--- src/rtl/mips_mc_control.sv ---
// mips_mc_control: multicycle MIPS control unit with bounded memory waits.
// Outputs decode from the current state plus mem_ready/zero, and are forced low while reset_n is low.
module mips_mc_control #(
    parameter int MEM_TIMEOUT = 15
) (
    input  logic       clock,
    input  logic       reset_n,
    input  logic [5:0] op,
    input  logic [5:0] funct,
    input  logic       zero,
    input  logic       mem_ready,
    output logic       pc_en,
    output logic       i_or_d,
    output logic       mem_read,
    output logic       mem_write,
    output logic       ir_write,
    output logic       mem_to_reg,
    output logic       reg_dst,
    output logic       reg_write,
    output logic       alu_src_a,
    output logic       instr_done,
    output logic       illegal_op,
    output logic       mem_err,
    output logic [1:0] alu_src_b,
    output logic [2:0] alu_ctl,
    output logic [1:0] pc_source,
    output logic [3:0] state
);
    typedef enum logic [3:0] {
        S_FETCH     = 4'd0,
        S_DECODE    = 4'd1,
        S_MEM_ADDR  = 4'd2,
        S_MEM_RD    = 4'd3,
        S_MEM_WB    = 4'd4,
        S_MEM_WR    = 4'd5,
        S_R_EXEC    = 4'd6,
        S_R_WB      = 4'd7,
        S_BEQ       = 4'd8,
        S_JUMP      = 4'd9,
        S_ADDI_EXEC = 4'd10,
        S_ADDI_WB   = 4'd11
    } state_t;

    localparam logic [5:0] OP_R    = 6'h00;
    localparam logic [5:0] OP_LW   = 6'h23;
    localparam logic [5:0] OP_SW   = 6'h2B;
    localparam logic [5:0] OP_BEQ  = 6'h04;
    localparam logic [5:0] OP_J    = 6'h02;
    localparam logic [5:0] OP_ADDI = 6'h08;

    state_t     r_state;
    state_t     w_next;
    logic [7:0] r_wait_cnt;
    logic       r_is_sw;
    logic       w_funct_ok;
    logic       w_op_ok;
    logic       w_wait_st;
    logic       w_timeout;
    logic [2:0] w_funct_ctl;

    always_comb begin
        w_funct_ctl = 3'b010;
        w_funct_ok  = 1'b1;
        case (funct)
            6'h20: w_funct_ctl = 3'b010;
            6'h22: w_funct_ctl = 3'b110;
            6'h24: w_funct_ctl = 3'b000;
            6'h25: w_funct_ctl = 3'b001;
            6'h2A: w_funct_ctl = 3'b111;
            default: w_funct_ok = 1'b0;
        endcase
    end

    assign w_op_ok = (op == OP_R) ? w_funct_ok
                   : (op == OP_LW) || (op == OP_SW) || (op == OP_BEQ) || (op == OP_J) || (op == OP_ADDI);
    assign w_wait_st = (r_state == S_FETCH) || (r_state == S_MEM_RD) || (r_state == S_MEM_WR);
    // A ready in the final allowed wait cycle still completes the access.
    assign w_timeout = w_wait_st && !mem_ready && (r_wait_cnt == 8'(MEM_TIMEOUT - 1));

    always_comb begin
        w_next = S_FETCH;
        case (r_state)
            S_FETCH:     w_next = mem_ready ? S_DECODE : S_FETCH;
            S_DECODE:    w_next = !w_op_ok ? S_FETCH
                                : (op == OP_LW || op == OP_SW) ? S_MEM_ADDR
                                : (op == OP_R) ? S_R_EXEC
                                : (op == OP_BEQ) ? S_BEQ
                                : (op == OP_J) ? S_JUMP
                                : S_ADDI_EXEC;
            S_MEM_ADDR:  w_next = r_is_sw ? S_MEM_WR : S_MEM_RD;
            S_MEM_RD:    w_next = mem_ready ? S_MEM_WB : (w_timeout ? S_FETCH : S_MEM_RD);
            S_MEM_WR:    w_next = (mem_ready || w_timeout) ? S_FETCH : S_MEM_WR;
            S_R_EXEC:    w_next = S_R_WB;
            S_ADDI_EXEC: w_next = S_ADDI_WB;
            default:     w_next = S_FETCH;
        endcase
    end

    always_ff @(posedge clock or negedge reset_n) begin
        if (!reset_n) begin
            r_state    <= S_FETCH;
            r_wait_cnt <= '0;
            r_is_sw    <= 1'b0;
        end else begin
            r_state    <= w_next;
            r_wait_cnt <= (w_timeout || w_next != r_state) ? '0
                        : (w_wait_st && !mem_ready) ? r_wait_cnt + 8'd1 : r_wait_cnt;
            if (r_state == S_DECODE)
                r_is_sw <= (op == OP_SW);
        end
    end

    always_comb begin
        pc_en      = 1'b0;
        i_or_d     = 1'b0;
        mem_read   = 1'b0;
        mem_write  = 1'b0;
        ir_write   = 1'b0;
        mem_to_reg = 1'b0;
        reg_dst    = 1'b0;
        reg_write  = 1'b0;
        alu_src_a  = 1'b0;
        instr_done = 1'b0;
        illegal_op = 1'b0;
        mem_err    = 1'b0;
        alu_src_b  = 2'b00;
        alu_ctl    = 3'b000;
        pc_source  = 2'b00;
        state      = reset_n ? r_state : 4'd0;
        if (reset_n) begin
            case (r_state)
                S_FETCH: begin
                    mem_read  = 1'b1;
                    alu_src_b = 2'b01;
                    alu_ctl   = 3'b010;
                    ir_write  = mem_ready;
                    pc_en     = mem_ready;
                    mem_err   = w_timeout;
                end
                S_DECODE: begin
                    alu_src_b  = 2'b11;
                    alu_ctl    = 3'b010;
                    illegal_op = !w_op_ok;
                end
                S_MEM_ADDR, S_ADDI_EXEC: begin
                    alu_src_a = 1'b1;
                    alu_src_b = 2'b10;
                    alu_ctl   = 3'b010;
                end
                S_MEM_RD: begin
                    mem_read = 1'b1;
                    i_or_d   = 1'b1;
                    mem_err  = w_timeout;
                end
                S_MEM_WB: begin
                    reg_write  = 1'b1;
                    mem_to_reg = 1'b1;
                    instr_done = 1'b1;
                end
                S_MEM_WR: begin
                    mem_write  = 1'b1;
                    i_or_d     = 1'b1;
                    instr_done = mem_ready;
                    mem_err    = w_timeout;
                end
                S_R_EXEC: begin
                    alu_src_a = 1'b1;
                    alu_ctl   = w_funct_ctl;
                end
                S_R_WB: begin
                    reg_write  = 1'b1;
                    reg_dst    = 1'b1;
                    instr_done = 1'b1;
                end
                S_BEQ: begin
                    alu_src_a  = 1'b1;
                    alu_ctl    = 3'b110;
                    pc_source  = 2'b01;
                    pc_en      = zero;
                    instr_done = 1'b1;
                end
                S_JUMP: begin
                    pc_source  = 2'b10;
                    pc_en      = 1'b1;
                    instr_done = 1'b1;
                end
                S_ADDI_WB: begin
                    reg_write  = 1'b1;
                    instr_done = 1'b1;
                end
                default: ;
            endcase
        end
    end
endmodule

--- config.mk ---
export PLATFORM = asap7
export DESIGN_NAME = mips_mc_control
export DESIGN_NICKNAME = d
export VERILOG_FILES = /design/src/rtl/mips_mc_control.sv
export SDC_FILE = /design/constraint.sdc
export NUM_CORES = 1
export LEC_CHECK = 0
export ABC_AREA = 1
export BUFFER_PORTS_ARGS = -buffer_cell BUFx2_ASAP7_75t_R
export CAP_MARGIN = 25
export CORE_MARGIN = 0.75
export CORE_UTILIZATION = 56
export CORNER = BC
export DETAILED_ROUTE_END_ITERATION = 6
export PLACE_DENSITY_LB_ADDON = 0.2
export SLEW_MARGIN = 10
export SYNTH_ARGS = -nofsm -noshare
export SYNTH_HDL_FRONTEND = slang
export SYNTH_SLANG_ARGS = --single-unit
--- constraint.sdc ---
# times in ps, capacitances in fF
create_clock -name clock -period 266 [get_ports clock]
set_input_delay 53.2 -clock clock [delete_from_list [all_inputs] [get_ports clock]]
set_output_delay 53.2 -clock clock [all_outputs]
set_load 1 [all_outputs]
==> Yosys cells after proc, flatten, opt, wreduce, memory -nomap -nowiden <==
Index checks and enable logic that the tools add are counted.
{ "word_totals": {"wordCells": 98, "n_memories": 0, "romBits": 0, "latch_bits": 0, "reg_bits": 13, "out_inout_bits": 23, "inputBits": 16, "ram_bits": 0} }
{ "classes": {"div": 0, "multipliers": 0, "n_reduce_logical": 24, "addsub": 1, "bitwise": 0, "mux": 47, "eq_ne": 23, "order_cmp": 0, "shift": 0} }
{ "op_table": {"columns": ["op", "n"], "rows": [
  ["equality test 6 bit (second input constant)", 7],
  ["one-hot mux 4 bit (7 select lines)", 1],
  ["two-way mux 1 bit", 25],
  ["equality test 4 x 3 -> 1 bit (second input constant)", 4],
  ["equality test 4 bit (second input constant)", 4],
  ["two-way mux 4 bit", 4],
  ["two-way mux 8 bit", 2],
  ["two-way mux 3 bit", 4],
  ["one-hot mux 3 bit (4 select lines)", 1],
  ["two-way mux 2 bit", 5],
  ["OR reduction 5 bit", 2],
  ["one-hot mux 3 bit (3 select lines)", 1],
  ["adder 8 x 1 -> 8 bit (second input constant)", 1],
  ["equality test 4 x 2 -> 1 bit (second input constant)", 2],
  ["equality test 8 x 4 -> 1 bit (second input constant)", 1],
  ["logical OR 1 bit", 8],
  ["OR reduction 4 bit", 2],
  ["equality test 6 x 2 -> 1 bit (second input constant)", 1],
  ["equality test 6 x 3 -> 1 bit (second input constant)", 1],
  ["equality test 6 x 4 -> 1 bit (second input constant)", 1],
  ["zero test 6 bit", 1],
  ["one-hot mux 2 bit (3 select lines)", 1],
  ["OR reduction 2 bit", 3],
  ["OR reduction 3 bit", 2],
  ["other kinds (9)", 11]
]} }

==> Longest topological paths before layout <==
Gate-level depths: netlist of the first run.
{ "logic_depth": {"depth_word": 11, "ltp_mapped": 13} }

==> Least setup slack after synthesis of the first run <==
Ideal clock, no wire load.
{ "synth_timing": {"kind": "reg2reg", "from": "register r_state[1]", "to": "register r_wait_cnt[0]", "path_slack_ps": 48.4, "t_arrival_ps": 202.4, "synth_period_minus_slack_ps": 217.6, "stages_incl_launch_ff": 14, "path_cell_list": "DFFASRHQNx1 -> BUFx6f -> INVx4 -> NOR2x2 -> INVx2 -> NOR2x2 -> NOR2x1 -> OAI21x1 -> OAI21x1 -> NOR2x1 -> OAI21x1 -> OAI21x1 -> BUFx6f -> NOR3x1"} }
{ "synth_between": {"elab_chain_cells": 11, "word_cells_on_any_way": 20, "classes_between": "eq/ne (7); mux (5); reduce/logical (8)"} }
{ "synth_lines": {"columns": ["element", "line_no", "text"], "rows": [
  ["from (decl)", "51", "state_t r_state;"],
  ["from (signal assigned)", "105", "r_state <= w_next;"],
  ["equality test 4 x 2 -> 1 bit / zero test 4 bit (equally long branches)", "76, 82", null],
  ["logical OR 1 bit (2 in series)", "76", "assign w_wait_st = (r_state == S_FETCH) || (r_state == S_MEM_RD) || (r_state == S_MEM_WR);"],
  ["logical AND 1 bit", "78, 107", null],
  ["logical AND 1 bit", "78", "assign w_timeout = w_wait_st && !mem_ready && (r_wait_cnt == 8'(MEM_TIMEOUT - 1));"],
  ["two-way mux 2 bit / logical OR 1 bit (equally long branches)", "91, 92", null],
  ["two-way mux 3 bit (on tied branches)", "91, 92", null],
  ["one-hot mux 4 bit (7 select lines)", "82", "case (r_state)"],
  ["!= test 4 bit", "106", "r_wait_cnt <= (w_timeout || w_next != r_state) ? '0"],
  ["logical OR 1 bit", "106", null],
  ["two-way mux 8 bit / nonzero test 2 bit (equally long branches)", null, null],
  ["to (signal assigned)", "106", null],
  ["to (decl)", "53", "logic [7:0] r_wait_cnt;"]
]} }
Several ways; a longest one is shown, not always the timed one.
A chain may end at the register's enable or synchronous reset.

==> Worst setup path after layout of the first run <==
{ "layout_timing": {"from": "register r_state[3]", "to": "output instr_done"} }
{ "layout_between": {"elab_chain_cells": 4, "word_cells_on_any_way": 9, "classes_between": "eq/ne (6); mux (2); reduce/logical (1)"} }
{ "layout_lines": {"columns": ["element", "line_no", "text"], "rows": [
  ["equality test 4 bit / equality test 4 x 3 -> 1 bit (equally long branches)", "131", "case (r_state)"],
  ["OR reduction 5 bit (no line)", null, null],
  ["one-hot mux 1 bit (2 select lines) *", "131", null],
  ["two-way mux 1 bit *", "130", "if (reset_n) begin"],
  ["to (decl)", "21", "output logic instr_done,"]
]} }
Mark *: on every way between the ends. The rest lies on a longest branch, timed or not.

==> results of run 1 <==
worst reg2reg max path, stage delays in order, from the launching register on:
cell and delay [ps]:
DFFASRHQNx1 48, BUFx3 21, INVx4 11, NOR2x2 13, INVx2 14, NOR2x2 10, NOR2x1 10, OAI21x1 11
OAI21x1 19, NOR2x1 18, OAI21x1 10, OAI21x1 32, NOR3x1 16
worst max-delay path by stage:
stage | slack, ps | cells past startpoint | to
after detailed placement | 18 | 10 | illegal_op
after global routing | 0.5 | 7 | instr_done
after global placement | 18 | 10 | illegal_op
after CTS | 1 | 7 | instr_done
final | 9 | 6 | instr_done
after floorplan | 48 | 13 | r_wait_cnt[0]
logic make-up after synthesis:
group | after synthesis | share of synthesized area
AND/OR/NAND/NOR | 111 | 0.491
other | 1 | 0.00181
AO/OA/AOI/OAI | 34 | 0.156
buffers and inverters | 38 | 0.108
XOR/XNOR | 6 | 0.0397
flip-flops | 13 | 0.203
state kept, by name, indices dropped and copies added (netlist names):
name,count
r_is_sw,1
r_state,4
r_wait_cnt,8
placed cells by master (no fill, tap or decap):
cell	n
NAND2x1	19
OR4x1	1
AO221x1	1
XNOR2x2	1
AOI21x1	11
DFFASRHQNx1	13
NOR2x2	5
AND2x2	6
AND3x1	15
BUFx6f	1
TIEHIx1	13
INVx5	2
AO32x1	2
OAI21x1	10
NAND3x1	9
OA211x2	1
INVx1	23
OA21x2	3
INVx4	2
OR2x2	5
NOR2x1	31
NOR3x1	12
AND4x1	1
BUFx3	13
BUFx2	42
INVx3	1
INVx2	3
XOR2x2	5
AND4x2	1
AO21x1	6
NAND2x2	6
routing by layer:
layer	track usage	vias to the layer above
M7	0	-
M6	0	0
M5	0.0299	0
M4	0.0214	26
M3	0.176	93
M2	0.195	982
M1	-	761
metrics by stage:
| stage | power (mW) | worst slack [ps] | cells | utilization |
|---|---|---|---|---|
| finish | 0.517 | 8.56 | 312 | 0.698 |
| detailed placement | 0.466 | 17.5 | 305 | 0.682 |
| floorplan | 0.427 | 48.4 | 215 | - |
| global route | 0.541 | 0.504 | 312 | 0.698 |
| global placement | 0.464 | 18.4 | 305 | 0.682 |
| CTS | 0.510 | 1.45 | 309 | 0.689 |
what timing repair did:
| item | CTS | global route |
|---|---|---|
| endpoints found under the setup margin | 0 | 3 |
| setup buffers | 0 | 3 |
| gates resized for setup | 0 | 1 |
power groups by stage:
stage	logic [mW]	clock network, mW	registers [mW]
after floorplan	0.341	0	0.0860
after global placement	0.372	0	0.0911
after detailed placement	0.375	0	0.0915
after global routing	0.407	0.0470	0.0865
after CTS	0.375	0.0444	0.0899
final	0.388	0.0439	0.0852
layout make-up:
class / count / area [um^2]
Clock buffer: 4 / 0.292
Fill cell: 255 / 12.8
Inverter: 31 / 1.63
Multi-Input combinational cell: 151 / 16.7
Sequential cell: 13 / 4.93
Tap cell: 48 / 1.40
Tie cell: 13 / 0.569
Timing Repair Buffer: 52 / 4.05
==> results.md, run 1 <==
- Arrival @ worst endpoint: 204 ps
- Post-synthesis sequential area ratio: 0.203
- Share of layout cells above drive strength 1: 0.367
- Crit-path max cell delay: 63 ps
- GRT Overall Usage: 0.0872
- Post-route minimum period: 257 ps
- Ys flop type: DFFASRHQNx1
- Routed vias: 1,862
- M2 Wirelength: 172 um
- Post-synth top area share: 0.203
- Slew headroom: 0.748
- Hold Slack: 20.9 ps
- Cell row count: 24
- RSZ-0062 raised after global routing: false
- F_max: 3880 MHz
- Sequential share of power: 0.165
- Setup slack, reg-to-reg: 19 ps
- Delay-heaviest family, CP: flip-flops
- Final period utilization: 0.968
- Crit path launch: r_state[3]
- Finished Cell Area: 29.6 um^2
- Worst-path clk slew: 18 ps
- DP HPWL: 384 um
- Average routed wire per standard cell: 1.40 um
- Horiz. Die Dim: 8.08 um
- TritonCTS Buffers: 3
- R2R cell count: 12
- Clock power share: 0.085
- Max Root-Sink Buffers: 2
- Worst path most repeated cell: OR2x2
- Comb power frac: 0.750
- M4 WL: 34 um
- Post-synth top area cell: DFFASRHQNx1
- Critical path cell sequence: NAND2x2 -> INVx2 -> OR2x2 -> AO32x1 -> OR2x2 -> BUFx2
- Antenna Diode Count: 0
- Req. time, crit path: 213 ps
- Vias per Instance: 5.97
- Synth Cell Area: 24.2 um^2
- Area growth, synth to finish: 22.0%
- Worst-Margin Slew: 80.5 ps
- Worst r2r src: r_state[1]
- Placed instance area: 28.9 um^2
- Root buf cell: BUFx2
- Clk sinks: 13
- Yosys warning count: 1
- Total gr overflow: 0
- CP max FO: 5
- Crit. End Element: output pin
- FF+latch count, synth: 13
- Netlist cell types: 31
- Count leader, synth: NOR2x1
- Reg-to-Reg End: r_wait_cnt[3]
- Sw Share: 0.546
- TritonRoute pass-1 iters: 2
- Setup CP Type: reg -> out
- I/O Buffers: 38
- Clk_skew: 2.00 ps
- Internal: 0.235 mW
- Syn Area/Cell: 0.119 um^2
- Hold/Removal Path Class: in -> async
- Critical-path top delay cell: DFFASRHQNx1
- Largest net degree at the start of global routing: 15
- Starting Density: 0.572
- P_leak: 17.6 nW
- Post-route DRC: 0
- Gpl congestion: 0.542
- Detailed Route WL: 438 um
- Status: complete, no violations
- Vias in the first global route: 1,781
- M3 WL post-DR: 213 um
- Clock latency on the worst-skew pair: 30 ps
- Worst VDD drop: 3.61 mV
- Die Footprint: 65.2 um^2
- Sw power: 0.282 mW
- Fin. max-slew vios: 0
- Worst Setup Start Kind: flip-flop
- Die Ht: 8.08 um
- Worst path bufs/invs: 2
- Max_cap viols: 0
- CTS tree: built
- ANT nets after route: 0
- Core Region: 42.3 um^2
- Cts hold-fix bufs: 0
- H-tree Lvls: 1
- Setup_tns: 0 ps
- Asr flop ratio synth: 1.00
- Nets: 281
- Final setup viols: 0
- First-pass GRT wire length: 746 um
- I/O pins: 39
- Cell count after synthesis: 203
- DR iter-0 viols: 20
- Power per cell area: 17,500 nW/um^2
- Area contributors post-synth: DFFASRHQNx1 20%, NOR2x1 12%, NOR3x1 7.9%
- Final Hold Violating Endpoints: 0
- Highest routed layer: M5
- Synth top cells by count: 32 x NOR2x1, 23 x INVx1, 19 x NAND2x1
Power figures use the tool's default switching activity.
==> run 2, diff against run 1 <==
Settings changed: CORE_UTILIZATION 56 to 40.
==> results.md, run 2 (synthesized netlist as in run 1, its figures left out) <==
- Clk_skew: 2.67 ps (was 2.00 ps)
- Req. time, crit path: 213 ps (about the same)
- Worst Setup Start Kind: flip-flop (unchanged)
- Horiz. Die Dim: 9.28 um (was 8.08 um)
- Total gr overflow: 0 (unchanged)
- M2 Wirelength: 201 um (was 172 um)
- Detailed Route WL: 433 um (was 438 um)
- Finished Cell Area: 29.6 um^2 (about the same)
- Gpl congestion: 0.526 (was 0.542)
- Max reg flops: 8 (unchanged)
- Average routed wire per standard cell: 1.37 um (was 1.40 um)
- DP HPWL: 374 um (was 384 um)
- Comb power frac: 0.748 (was 0.750)
- Starting Density: 0.415 (was 0.572)
- Setup bufs post-CTS: 0 (unchanged)
- DR iter-0 viols: 12 (was 20)
- Final worst slack: 10.9 ps (was 8.56 ps)
- Final Hold Violating Endpoints: 0 (unchanged)
- Final period utilization: 0.959 (was 0.968)
- Routed vias: 1,772 (was 1,862)
- Status: complete, no violations (unchanged)
- Hold/Removal Path Class: in -> async (unchanged)
- Resize count post-CTS: 0 (unchanged)
- Crit. End Element: output pin (unchanged)
- Setup slack, reg-to-reg: 33 ps (was 19 ps)
- Crit path launch: r_state[1] (was r_state[3])
- Sw Share: 0.547 (was 0.546)
- Sw power: 0.281 mW (was 0.282 mW)
- P_leak: 17.5 nW (was 17.6 nW)
- Setup CP Type: reg -> out (unchanged)
- Commonest non-fill, non-tap cell in the layout: BUFx2 (unchanged)
- Most frequent cells in the layout: 42 x BUFx2, 32 x NOR2x1, 23 x INVx1 (was 42 x BUFx2, 31 x NOR2x1, 23 x INVx1)
- Largest Register: r_wait_cnt (unchanged)
- Clk sinks: 13 (unchanged)
- Critical path cell sequence: BUFx3 -> NAND2x2 -> INVx2 -> OAI21x1 -> NAND2x2 -> NAND3x1 -> NOR2x1 -> BUFx2 (was NAND2x2 -> INVx2 -> OR2x2 -> AO32x1 -> OR2x2 -> BUFx2)
- RSZ-0062 raised after global routing: false (unchanged)
- Fin. max-slew vios: 0 (unchanged)
- Worst VDD drop: 6.00 mV (was 3.61 mV)
- Die Footprint: 86.1 um^2 (was 65.2 um^2)
- Delay-heaviest family, CP: flip-flops (unchanged)
- Max_cap viols: 0 (unchanged)
- Final setup viols: 0 (unchanged)
- I/O Buffers: 38 (unchanged)
- Nets: 278 (was 281)
- Cell row count: 28 (was 24)
- Vias in the first global route: 1,722 (was 1,781)
- Reg-to-Reg End: r_wait_cnt[7] (was r_wait_cnt[3])
- CP max FO: 6 (was 5)
- Vias per Instance: 5.59 (was 5.97)
- TritonRoute pass-1 iters: 3 (was 2)
- Largest registers: r_wait_cnt: 8 flops, r_state: 4 flops, r_is_sw: 1 flops (unchanged)
- Core Region: 58.4 um^2 (was 42.3 um^2)
- Setup WS pre-CTS: 19.1 ps (was 17.5 ps)
- Power per cell area: 17,400 nW/um^2 (was 17,500 nW/um^2)
- R2R cell count: 12 (unchanged)
- Worst r2r src: r_state[0] (was r_state[1])
- Filler cells: 363 (was 255)
- M4 WL: 21 um (was 34 um)
- Worst path most repeated cell: NAND2x2 (was OR2x2)
- Arrival @ worst endpoint: 202 ps (was 204 ps)
- Cts hold-fix bufs: 0 (unchanged)
- Worst-Margin Slew: 43.4 ps (was 80.5 ps)
- Internal: 0.232 mW (was 0.235 mW)
- Worst-path clk slew: 17 ps (was 18 ps)
- First-pass GRT wire length: 738 um (was 746 um)
- Area growth, synth to finish: 22.2% (was 22.0%)
- Slew headroom: 0.864 (was 0.748)
- Post-route DRC: 0 (unchanged)
- I/O pins: 39 (unchanged)
- H-tree Lvls: 1 (unchanged)
- CTS tree: built (unchanged)
- Share of layout cells above drive strength 1: 0.356 (was 0.367)
- M3 WL post-DR: 198 um (was 213 um)
- Crit-path max cell delay: 52 ps (was 63 ps)
- Worst path bufs/invs: 3 (was 2)
- F_max: 3920 MHz (was 3880 MHz)
- Sequential share of power: 0.165 (about the same)
- Antenna Diode Count: 0 (unchanged)
- Largest net degree at the start of global routing: 11 (was 15)
- Setup_tns: 0 ps (unchanged)
- Post-route minimum period: 255 ps (was 257 ps)
- TritonCTS Buffers: 3 (unchanged)
- Root buf cell: BUFx2 (unchanged)
- GRT Overall Usage: 0.0638 (was 0.0872)
- Die Ht: 9.28 um (was 8.08 um)
- Clock power share: 0.087 (was 0.085)
- ANT nets after route: 0 (unchanged)
- Placed instance area: 29.0 um^2 (was 28.9 um^2)
- Clock latency on the worst-skew pair: 31 ps (was 30 ps)
- Max Root-Sink Buffers: 2 (unchanged)
- Critical-path top delay cell: DFFASRHQNx1 (unchanged)
run 2: worst reg2reg max path, stage delays in order (launching register included):
cell and delay [ps]:
DFFASRHQNx1 41, BUFx3 24, NOR2x2 19, INVx2 14, NOR2x2 14, NOR2x1 11
OAI21x1 11, OAI21x1 18, NOR2x1 18, OAI21x1 10, OAI21x1 12, BUFx6f 19
NOR3x1 12
run 2: worst max path at each step:
stage	to	slack (ps)	cells past startpoint
after floorplan	r_wait_cnt[0]	48	13
after global placement	illegal_op	21	10
after detailed placement	illegal_op	19	10
after CTS	instr_done	4	7
after global routing	mem_err	3	8
final	mem_err	11	8
run 2: routing by layer:
layer,vias to the layer above,part of all wire,global-route usage
M1,755,-,-
M2,944,0.46,0.159
M3,59,0.46,0.122
M4,14,0.048,0.00992
M5,0,0.025,0.0168
M6,0,0,0
M7,-,0,0
run 2: per-stage QoR:
step                      total power [mW]  cells  hold slack, ps   util
after floorplan                      0.427    215            36.3      -
final                                0.514    317            20.5  0.507
after global placement               0.469    311            54.8  0.497
after detailed placement             0.470    311            54.8  0.497
after global routing                 0.537    317            19.8  0.507
after CTS                            0.515    315            19.8  0.502
run 2: power groups by stage:
stage	logic (mW)	registers, mW	clock network (mW)
6_report	0.384	0.0850	0.0446
4_1_cts	0.382	0.0875	0.0454
3_5_place_dp	0.381	0.0891	0
2_1_floorplan	0.341	0.0860	0
3_3_place_gp	0.380	0.0888	0
5_1_grt	0.404	0.0859	0.0480
run 2: area by class of cell:
class	count	area (um^2)	area share
repair buffers	49	3.91	0.132
clock buffers	4	0.292	0.00986
flip-flops and latches	13	4.93	0.167
well taps	56	1.63	0.0552
inverters	31	1.63	0.0552
multi-input cells	151	16.6	0.562
tie cells	13	0.569	0.0192
==> run 3, diff against run 2 <==
--- a/config.mk
+++ b/config.mk
@@ -11,3 +11,3 @@
 export CORE_MARGIN = 0.75
-export CORE_UTILIZATION = 40
+export CORE_UTILIZATION = 56
 export CORNER = BC
==> constraint.sdc (replaced) <==
# times in ps, capacitances in fF
create_clock -name clock -period 266 [get_ports clock]
set_input_delay 13.3 -clock clock [delete_from_list [all_inputs] [get_ports clock]]
set_output_delay 13.3 -clock clock [all_outputs]
set_load 1 [all_outputs]
==> results.md, run 3 (synthesized netlist as in run 1, its figures left out) <==
- Arrival @ worst endpoint: 263 ps (was 202 ps)
- Fin. max-slew vios: 0 (unchanged)
- CTS tree: built (unchanged)
- Average routed wire per standard cell: 1.40 um (was 1.37 um)
- Status: complete, no violations (unchanged)
- Clock power share: 0.087 (about the same)
- Clk sinks: 13 (unchanged)
- Cell row count: 24 (was 28)
- Max_cap viols: 0 (unchanged)
- Power per cell area: 17,300 nW/um^2 (was 17,400 nW/um^2)
- Sequential share of power: 0.176 (was 0.165)
- Layout Cells excl Fill: 306 (was 317)
- Worst Setup Start Kind: flip-flop (unchanged)
- Hold/Removal Path Class: in -> async (unchanged)
- Sw Share: 0.556 (was 0.547)
- Resize count post-CTS: 0 (unchanged)
- Die Ht: 8.08 um (was 9.28 um)
- I/O Buffers: 38 (unchanged)
- RSZ-0062 raised after global routing: false (unchanged)
- Antenna Diode Count: 0 (unchanged)
- Req. time, crit path: 282 ps (was 213 ps)
- Setup bufs post-CTS: 0 (unchanged)
- Final Hold Violating Endpoints: 0 (unchanged)
- Setup_tns: 0 ps (unchanged)
- Reg-to-Reg End: r_wait_cnt[2] (was r_wait_cnt[7])
- Clock latency on the worst-skew pair: 30 ps (was 31 ps)
- Nets: 275 (was 278)
- Crit path launch: r_state[2] (was r_state[1])
- M4 WL: 40 um (was 21 um)
- Detailed Route WL: 428 um (was 433 um)
- Starting Density: 0.572 (was 0.415)
- Area growth, synth to finish: 19.3% (was 22.2%)
- Routed vias: 1,843 (was 1,772)
- Placed instance area: 28.5 um^2 (was 29.0 um^2)
- Worst VDD drop: 3.88 mV (was 6.00 mV)
- I/O pins: 39 (unchanged)
- Post-route DRC: 0 (unchanged)
- Internal: 0.222 mW (was 0.232 mW)
- Commonest non-fill, non-tap cell in the layout: BUFx2 (unchanged)
- Largest Register: r_wait_cnt (unchanged)
- Core Region: 42.3 um^2 (was 58.4 um^2)
- CP max FO: 8 (was 6)
- Largest registers: r_wait_cnt: 8 flops, r_state: 4 flops, r_is_sw: 1 flops (unchanged)
- H-tree Lvls: 1 (unchanged)
- Vias per Instance: 6.02 (was 5.59)
- Final setup viols: 0 (unchanged)
- First-pass GRT wire length: 744 um (was 738 um)
- M2 Wirelength: 164 um (was 201 um)
- Post-route minimum period: 247 ps (was 255 ps)
- DR iter-0 viols: 7 (was 12)
- Gpl congestion: 0.549 (was 0.526)
- Largest net degree at the start of global routing: 26 (was 11)
- Clk_skew: 2.27 ps (was 2.67 ps)
- TritonRoute pass-1 iters: 2 (was 3)
- Finished Cell Area: 28.9 um^2 (was 29.6 um^2)
- Placed Cells: 301 (was 311)
- Max Root-Sink Buffers: 2 (unchanged)
- Vias in the first global route: 1,792 (was 1,722)
- F_max: 4050 MHz (was 3920 MHz)
- M3 WL post-DR: 211 um (was 198 um)
- GRT Overall Usage: 0.0857 (was 0.0638)
- Finished Core Util: 0.683 (was 0.507)
- Comb power frac: 0.738 (was 0.748)
- Share of layout cells above drive strength 1: 0.349 (was 0.356)
- Sw power: 0.278 mW (was 0.281 mW)
- Slew headroom: 0.751 (was 0.864)
- ANT nets after route: 0 (unchanged)
- R2R cell count: 11 (was 12)
- Final period utilization: 0.928 (was 0.959)
- Die Footprint: 65.2 um^2 (was 86.1 um^2)
- TritonCTS Buffers: 3 (unchanged)
- Horiz. Die Dim: 8.08 um (was 9.28 um)
- Setup CP Type: reg -> reg (was reg -> out)
- DP HPWL: 372 um (was 374 um)
- Root buf cell: BUFx2 (unchanged)
- Worst-Margin Slew: 79.8 ps (was 43.4 ps)
- Crit path to: r_wait_cnt[2] (was mem_err)
- Setup slack, reg-to-reg: 19 ps (was 33 ps)
- Crit. End Element: flip-flop (was output pin)
- Total gr overflow: 0 (unchanged)
- Worst-path clk slew: 17 ps (about the same)
- Cts hold-fix bufs: 1 (was 0)
- Worst r2r src: r_state[2] (was r_state[0])
- P_leak: 16.8 nW (was 17.5 nW)
- Max reg flops: 8 (unchanged)
- Most frequent cells in the layout: 43 x BUFx2, 32 x NOR2x1, 23 x INVx1 (was 42 x BUFx2, 32 x NOR2x1, 23 x INVx1)
==> run 3: cell count changes in the layout (fill, tap and decap cells not counted) <==
cell	change
BUFx2	+1
BUFx3	-1
BUFx6f	-3
==> run 3: worst min-delay path by stage <==
stage                               end  slack [ps]     from  cells past startpoint
after floorplan                 r_is_sw          -4  reset_n                      0
after global placement    r_wait_cnt[3]          30  reset_n                      2
after detailed placement  r_wait_cnt[3]          30  reset_n                      2
after CTS                 r_wait_cnt[3]          10  reset_n                      3
after global routing      r_wait_cnt[6]          10  reset_n                      3
final                     r_wait_cnt[3]          10  reset_n                      3
==> run 3: per-stage QoR <==
stage,power (mW),setup WS [ps],hold WS [ps]
finish,0.500,19.0,10.1
global route,0.522,7.15,9.65
CTS,0.501,19.2,10.1
detailed placement,0.458,22.8,30.4
global placement,0.456,27.1,30.2
floorplan,0.427,48.4,-3.60
==> run 3: final cells by class <==
cell class              count  area (um^2)
fillers                   264         13.4
multi-input cells         151         16.6
tie cells                  13        0.569
well taps                  48         1.40
repair buffers             46         3.46
flip-flops and latches     13         4.93
clock buffers               4        0.292
inverters                  31         1.63
==> run 3: metal layers <==
| layer | vias to the layer above | global-route usage | share of wire |
|---|---|---|---|
| M7 | - | 0 | 0 |
| M6 | 0 | 0 | 0 |
| M5 | 0 | 0.0206 | 0.028 |
| M4 | 26 | 0.0164 | 0.093 |
| M3 | 96 | 0.172 | 0.49 |
| M2 | 972 | 0.204 | 0.38 |
| M1 | 749 | - | - |
==> run 3: power groups by stage <==
stage / Clock, mW / Sequential (mW) / Combinational (mW)
finish: 0.0432 / 0.0878 / 0.369
global placement: 0 / 0.0894 / 0.367
detailed placement: 0 / 0.0896 / 0.368
floorplan: 0 / 0.0860 / 0.341
CTS: 0.0438 / 0.0880 / 0.370
global route: 0.0465 / 0.0890 / 0.386
==> run 3: critical path: stages (launching register included) <==
cell	delay (ps)
DFFASRHQNx1	65
INVx5	14
NAND2x2	11
INVx2	14
NAND2x2	12
NAND2x2	13
AOI21x1	14
AOI21x1	17
OAI21x1	13
NOR2x1	10
OAI21x1	30
NOR3x1	14
